[src/rtl/approx_mult_pipe.sv]
// Pipelined unsigned WxW multiplier: exact, carry-free approximate, or partially recovered product per beat.
// Latency log2(W)+2; a stalled output freezes every stage, so in_ready drops combinationally while stalled.
module approx_mult_pipe #(
   parameter int W = 16,
   parameter int K = 16,
   parameter int R = 4
) (
   input  logic              clk,
   input  logic              rst,
   input  logic              in_valid,
   output logic              in_ready,
   input  logic [W-1:0]      a,
   input  logic [W-1:0]      b,
   input  logic [1:0]        mode,
   output logic              out_valid,
   input  logic              out_ready,
   output logic [2*W-1:0]    res,
   output logic              err_nz,
   output logic [15:0]       err_cnt,
   input  logic              cnt_clr
);

   localparam int LG = $clog2(W);
   localparam int PW = 2 * W;
   localparam logic [PW-1:0] LOW_MASK = (K >= PW) ? {PW{1'b1}} : ((PW'(1) << K) - PW'(1));

   logic stall;
   logic adv;
   logic out_vld_q;

   assign stall    = out_vld_q & ~out_ready;
   assign adv      = ~stall;
   assign in_ready = adv;

   // Stage 0: operand capture
   logic [W-1:0] a_d, a_q, b_d, b_q;
   logic [1:0]   mode_d, mode_q;
   logic         vld0_d, vld0_q;

   always_comb begin
      a_d    = a_q;
      b_d    = b_q;
      mode_d = mode_q;
      vld0_d = vld0_q;
      if (adv) begin
         a_d    = a;
         b_d    = b;
         mode_d = mode;
         vld0_d = in_valid;
      end
   end

   always_ff @(posedge clk) begin
      if (rst) begin
         a_q    <= '0;
         b_q    <= '0;
         mode_q <= '0;
         vld0_q <= 1'b0;
      end else begin
         a_q    <= a_d;
         b_q    <= b_d;
         mode_q <= mode_d;
         vld0_q <= vld0_d;
      end
   end

   // All tree levels share flat arrays; level s with N rows starts at row 2W-2N.
   // hi: exact sum of columns >= K, lx: exact sum of columns < K, lo: OR of columns < K.
   logic [PW-1:0] row_hi [2*W-1];
   logic [PW-1:0] row_lx [2*W-1];
   logic [PW-1:0] row_lo [2*W-1];
   logic          row_vld [LG+1];
   logic [1:0]    row_mode [LG+1];

   genvar gi, gs, gj;
   for (gi = 0; gi < W; gi++) begin : g_pp
      assign row_hi[gi] = (PW'(a_q & {W{b_q[gi]}}) << gi) & ~LOW_MASK;
      assign row_lx[gi] = (PW'(a_q & {W{b_q[gi]}}) << gi) & LOW_MASK;
      assign row_lo[gi] = (PW'(a_q & {W{b_q[gi]}}) << gi) & LOW_MASK;
   end
   assign row_vld[0]  = vld0_q;
   assign row_mode[0] = mode_q;

   for (gs = 1; gs <= LG; gs++) begin : g_lvl
      localparam int N  = W >> gs;
      localparam int OI = 2 * W - 4 * N;
      localparam int OO = 2 * W - 2 * N;

      logic [PW-1:0] hi_d [N];
      logic [PW-1:0] hi_q [N];
      logic [PW-1:0] lx_d [N];
      logic [PW-1:0] lx_q [N];
      logic [PW-1:0] lo_d [N];
      logic [PW-1:0] lo_q [N];
      logic          vld_d, vld_q;
      logic [1:0]    mode_d, mode_q;

      always_comb begin
         hi_d   = hi_q;
         lx_d   = lx_q;
         lo_d   = lo_q;
         vld_d  = vld_q;
         mode_d = mode_q;
         if (adv) begin
            for (int r = 0; r < N; r++) begin
               hi_d[r] = row_hi[OI + 2*r] + row_hi[OI + 2*r + 1];
               lx_d[r] = row_lx[OI + 2*r] + row_lx[OI + 2*r + 1];
               lo_d[r] = row_lo[OI + 2*r] | row_lo[OI + 2*r + 1];
            end
            vld_d  = row_vld[gs-1];
            mode_d = row_mode[gs-1];
         end
      end

      always_ff @(posedge clk) begin
         if (rst) begin
            for (int r = 0; r < N; r++) begin
               hi_q[r] <= '0;
               lx_q[r] <= '0;
               lo_q[r] <= '0;
            end
            vld_q  <= 1'b0;
            mode_q <= '0;
         end else begin
            hi_q   <= hi_d;
            lx_q   <= lx_d;
            lo_q   <= lo_d;
            vld_q  <= vld_d;
            mode_q <= mode_d;
         end
      end

      for (gj = 0; gj < N; gj++) begin : g_out
         assign row_hi[OO + gj] = hi_q[gj];
         assign row_lx[OO + gj] = lx_q[gj];
         assign row_lo[OO + gj] = lo_q[gj];
      end
      assign row_vld[gs]  = vld_q;
      assign row_mode[gs] = mode_q;
   end

   // Final stage: P, PA, E, PR and mode select
   localparam int LAST = 2 * W - 2;

   logic [PW-1:0] p_full, pa, e, pr;
   logic [PW-1:0] res_d, res_q;
   logic          err_nz_d, err_nz_q;
   logic          mis_d, mis_q;
   logic          out_vld_d;
   logic [15:0]   err_cnt_d, err_cnt_q;

   always_comb begin
      p_full    = row_hi[LAST] + row_lx[LAST];
      pa        = row_hi[LAST] + row_lo[LAST];
      e         = p_full - pa;
      pr        = pa + ((e >> R) << R);
      res_d     = res_q;
      err_nz_d  = err_nz_q;
      mis_d     = mis_q;
      out_vld_d = out_vld_q;
      if (adv) begin
         out_vld_d = row_vld[LG];
         err_nz_d  = (e != '0);
         case (row_mode[LG])
            2'b01:   res_d = pa;
            2'b10:   res_d = pr;
            default: res_d = p_full;
         endcase
         mis_d = (res_d != p_full);
      end
      // Clear takes priority over a counting delivery in the same cycle.
      err_cnt_d = err_cnt_q;
      if (cnt_clr)
         err_cnt_d = '0;
      else if (out_vld_q && out_ready && mis_q && (err_cnt_q != 16'hFFFF))
         err_cnt_d = err_cnt_q + 16'd1;
   end

   always_ff @(posedge clk) begin
      if (rst) begin
         res_q     <= '0;
         err_nz_q  <= 1'b0;
         mis_q     <= 1'b0;
         out_vld_q <= 1'b0;
         err_cnt_q <= '0;
      end else begin
         res_q     <= res_d;
         err_nz_q  <= err_nz_d;
         mis_q     <= mis_d;
         out_vld_q <= out_vld_d;
         err_cnt_q <= err_cnt_d;
      end
   end

   assign out_valid = out_vld_q;
   assign res       = res_q;
   assign err_nz    = err_nz_q;
   assign err_cnt   = err_cnt_q;

endmodule

[config.mk]
export PLATFORM = asap7
export DESIGN_NAME = approx_mult_pipe
export DESIGN_NICKNAME = d
export VERILOG_FILES = /design/src/rtl/approx_mult_pipe.sv
export SDC_FILE = /design/constraint.sdc
export NUM_CORES = 2
export LEC_CHECK = 0
export BUFFER_PORTS_ARGS = -buffer_cell BUFx2_ASAP7_75t_R
export CAP_MARGIN = 15
export CELL_PAD_IN_SITES_DETAIL_PLACEMENT = 1
export CELL_PAD_IN_SITES_GLOBAL_PLACEMENT = 1
export CORE_ASPECT_RATIO = 1.1
export CORE_MARGIN = 2
export CORE_UTILIZATION = 50
export CORNER = TC
export CTS_CLUSTER_DIAMETER = 25
export DETAILED_ROUTE_END_ITERATION = 8
export PLACE_DENSITY_LB_ADDON = 0.1
export SLEW_MARGIN = 40
export SYNTH_ARGS = -nofsm -noshare
export SYNTH_HDL_FRONTEND = slang
export SYNTH_SLANG_ARGS = --single-unit
[constraint.sdc]
# times in ps, capacitances in fF
create_clock -name clk -period 1417 [get_ports clk]
set_input_delay 70.85 -clock clk [delete_from_list [all_inputs] [get_ports clk]]
set_output_delay 70.85 -clock clk [all_outputs]
set_load 1 [all_outputs]
Word-level counts from Yosys, hierarchy flattened
Cells that the tools add are included.

Bits in registers: 1538. Input bits: 39. Word-level logic and storage cells: 142.

Add/subtract/negate cells: 35. Equal/unequal tests: 4. Multiplexer cells: 2. Bitwise operators: 34. Reduce and logical (&&, ||, !) cells: 5.

Operators by type and width (count): $add A32 B32 Y32 (17); $and A16 B16 Y16 (16); $or A32 B32 Y32 (7); $add A16 B16 Y17 (8); $or A16 B16 Y16 (8); $pmux W32 S2 (1); $add A30 B31 Y32 (1); $mux W32 (1); $ne A32 B32 Y1 (1); $reduce_bool A32 Y1 (1); $sub A32 B32 Y32 (1); $add A28 B29 Y30 (1); $add A26 B27 Y28 (1); $add A24 B25 Y26 (1); $add A22 B23 Y24 (1); $add A20 B21 Y22 (1); $add A18 B19 Y20 (1); $add A1 B17 Y18 const A (1); $add A16 B1 Y16 const B (1); $ne A16 B16 Y1 const B (1); $logic_and A1 B1 Y1 (3); $eq A2 B1 Y1 const B (1); $eq A2 B2 Y1 const B (1); $not A1 Y1 (2); other kinds (2) (2).

Longest topological paths before layout
Depth after elaboration: 6. Gate-level depth with buffers: 29. Mapped depth without buffers: 27.

Worst setup path after synthesis
No wires, ideal clock.

Path type: register to register. From: reg b_q[1]. To: reg g_lvl[1].lx_q[239] (netlist name). Arrival: 808.5 ps. Data required time: 1396.9 ps. Slack: 588.4 ps. Cell stages (with the launch flop): 30. Path buffers: 2. Period minus slack after synthesis: 828.6 ps. Path through: DFFHQNx1 -> BUFx2 -> OR2x2 -> BUFx2 -> OR3x1 -> FAx1 -> FAx1 -> OA21x2 -> OA21x2 -> OA21x2 -> OA21x2 -> OA21x2 -> OA21x2 -> OA211x2 -> AND3x1 -> AO21x1 -> OA33x2 -> OA21x2 -> OA21x2 -> OA33x2 -> OAI21x1 -> FAx1 -> INVx1 -> FAx1 -> INVx1 -> FAx1 -> INVx1 -> FAx1 -> INVx1 -> OA211x2.

Cells in the longest elaborated chain, start to end: 2.

RTL lines: start, declared (RTL line 36) `logic [W-1:0] a_d, a_q, b_d, b_q;`; start signal, assigned (RTL line 56) `b_q <= '0;`; start signal, assigned (RTL line 61) `b_q <= b_d;`; $and A16 B16 Y16 (RTL line 78) `assign row_lx[gi] = (PW'(a_q & {W{b_q[gi]}}) << gi) & LOW_MASK;`; $add A16 B16 Y17 (RTL line 107) `lx_d[r] = row_lx[OI + 2*r] + row_lx[OI + 2*r + 1];`; end signal, assigned (RTL line 126) `lx_q <= lx_d;`; end, declared (RTL line 92) `logic [PW-1:0] lx_q [N];`.

No other way between the ends. A chain may end at the register's enable or synchronous reset.

Worst setup path after layout
From: reg a_q[1]. To: reg g_lvl[1].lx_q[239] (netlist name).

Cells in the longest elaborated chain, start to end: 2. Elaborated cells on any way between the ends: 3.

RTL lines: start, declared (RTL line 36); start signal, assigned (RTL line 55) `a_q <= '0;`; start signal, assigned (RTL line 60) `a_q <= a_d;`; $and A16 B16 Y16 (RTL line 78); $add A16 B16 Y17 * (RTL line 107).

Every way passes the cells marked *; elsewhere a longest branch is shown, timed or not.

==> results.yml <==
global_routing:
  grt_pass1_wl_mm: 18.0
  grt.total_usage_pct: 10.4
  grt_max_degree: 221
  grt_pass1_vias: 32309
  overflow: 0
timing:
  final.setup.tns_ps: 0
  fmax_ghz: 1.11
  slew_viol_final: 0
  worst_clock_skew_ps: 10.3
  setup_ws_ps: 518
  whs_ps: 9.84
  slew_headroom_pct: 41.6
  setup_viol: 0
  worst_pin_slew_ps: 187
  rsz0062_at_grt: "false"
  hold_violations: 0
  period_minus_slack_ps: 899
  finalCritPeriodShare_pct: 63.4
placement:
  portBuffers: 89
  post-dp-hpwl_mm: 8.38
  preCtsSetupSlack_ps: 493
  place_inst: 4153
  place_area_um2: 521
  routabilityCongestion: 0.573
logic_synthesis:
  async_reset_ff_share_pct: 0
  synth_comb_area_leader: "compound AO/OA/AOI/OAI gates"
  synth_top_cell_area_share_pct: 31.8
  synth_simple_gate_area_share_pct: 21.5
  synth_common_cells: "DFFHQNx1, INVx1, OA211x2"
  synth_seq_cells: 569
  synth-seq-area-share_pct: 31.8
  yosysUniqueCellTypes: 44
  synth_top_cell_by_area: "DFFHQNx1"
  synth_most_common_cell: "DFFHQNx1"
  synth-compound-area-share_pct: 22.9
  synth_xor_area_share_pct: 7.43
  synth_fp_nets: 4218
  ys_top_cells_by_area: "DFFHQNx1, OA211x2, NAND2x1"
  syn_area_per_cell_um2: 0.129
  synth_flop_cell: "DFFHQNx1"
  yosysWarnings: 1
  syn_area_um2: 521
  yosys.area_share.adder_pct: 7.77
  synth_cells: 4025
detailed_routing:
  first_iter_violations: 1037
  wirelength_mm: 11.8
  vias: 34518
  ant_nets: 0
  wl_per_cell_um: 2.77
  firstDrtPassIters: 5
  drc: 0
  avgViaCountPerCell: 8.14
clock_tree:
  clock_sinks: 569
  cts_resized: 0
  cts_tree: "done"
  clk_latency_ps: 96
  cts_buffers: 34
  root_buffer: "BUFx8"
  clk_pin_slew_ps: 18
  ctsHoldBuffers: 15
  post-cts-setup-buffers: 0
  cts_buffer_depth: 3
  htreeDepth: 2
setup_path:
  critPathCaptureType: "register"
  cp_max_fo: 17
  worstPathRequired_ps: 1500
  criticalPathCategory: "reg -> reg"
  cp.arrival_ps: 981
  slowest_stage: "DFFHQNx1"
  max_stage_delay_ps: 106
  critical-path-top-delay-family: "compound AO/OA/AOI/OAI gates"
  cp_num_buf_inv: 4
  path_common_cell: "OA21x2"
  setup.worst_path.start_class: "register"
  r2r_slack_ps: 518
run:
  maxCapViolations: 0
floorplan:
  initial_core_util_pct: 50.7
  die_area_um2: 1320
  coreArea_um2: 1030
  die-height_um: 37.9
  rows: 124
  ios: 90
  die_x_um: 34.8
layout:
  instances_no_fill: 4243
  final_util_pct: 52.8
  regArea_um2: 166
  area.growth.synth_to_final_pct: 4.08
  layout.nets: 4099
  finalInstanceArea_um2: 542
  drive_above_1_share_pct: 35.4
  fill_cells: 6665
  multi_input_area_um2: 311
  num_antenna_cells: 0
min_path:
  hold_class: "in -> reg"
power_and_ir_drop:
  irDropWorstVdd_mv: 1.22
  power_mw: 1.20
  power_density_nw_per_um2: 2220
  leakage_nw: 531
run_status:
  status: "finished clean"
## final cells by class
class                           count  area share, %
Clock inverter                      3         0.0995
Clock buffer                       59           2.68
Inverter                          451           3.66
Timing Repair Buffer              177           3.94
Tap cell                          311           1.67
Sequential cell                   569           30.6
Multi-Input combinational cell   2673           57.3
## flip-flops by register name, summed over array words and instances, names as in the netlist
signal / count
err_nz: 1
g_lvl.lo_q: 151
a_q: 16
vld0_q: 1
err_cnt: 16
g_lvl.lx_q: 164
b_q: 16
mis_q: 1
g_lvl.vld_q: 4
res: 32
g_lvl.mode_q: 8
out_valid: 1
mode_q: 2
g_lvl.hi_q: 156
## where the power goes
group          internal, mW  switching [mW]
sequential            0.505          0.0210
clock                 0.213           0.173
combinational         0.142           0.150
total                 0.860           0.343
## cell families (layout without fill, tap and decap cells)
| group | Yosys count | after routing |
|---|---|---|
| adders and majority gates | 223 | 223 |
| and+or+nand+nor | 1231 | 1231 |
| xor gates and xnor gates | 241 | 241 |
| DFF | 569 | 569 |
| AOI/OAI and AO/OA | 978 | 978 |
| buffers and inverters | 783 | 690 |
## cells in the final DEF, fill, tap and decap left out, drive strengths merged, types with 17 or more instances in the layout
cell    netlist  final
AND2         83     83
NOR2        244    244
FA          154    154
XNOR2       197    197
OR4          38     38
OA22         17     17
INV         451    453
OR2         142    142
AO221        19     19
OA211       419    419
OA21        152    152
OAI21        32     32
AOI21        25     25
AND4         17     17
AOI211      124    124
AO21        125    125
NOR3         39     39
XOR2         44     44
MAJ          69     69
OR3         143    143
AND3        124    124
DFFHQN      569    569
BUF         332    236
NAND2       384    384
## layer usage
metal | GRT usage [%] | share of wire (%) | wire, µm
M7 | 0 | 0 | 0
M5 | 1.25 | 1.5 | 178
M2 | 24.8 | 41 | 4810
M6 | 0 | 0 | 0
M3 | 22.3 | 51 | 6060
M4 | 1.55 | 6.1 | 714
## path summary, 6_finish.rpt
path,to,startpoint,cells past startpoint
min reg2reg,out_valid,g_lvl[4].vld_q,1
min,a_q[2],a[2],2
max reg2reg,g_lvl[1].lx_q[239],a_q[1],27
max,g_lvl[1].lx_q[239],a_q[1],27
(Power assumes the default switching activity.)
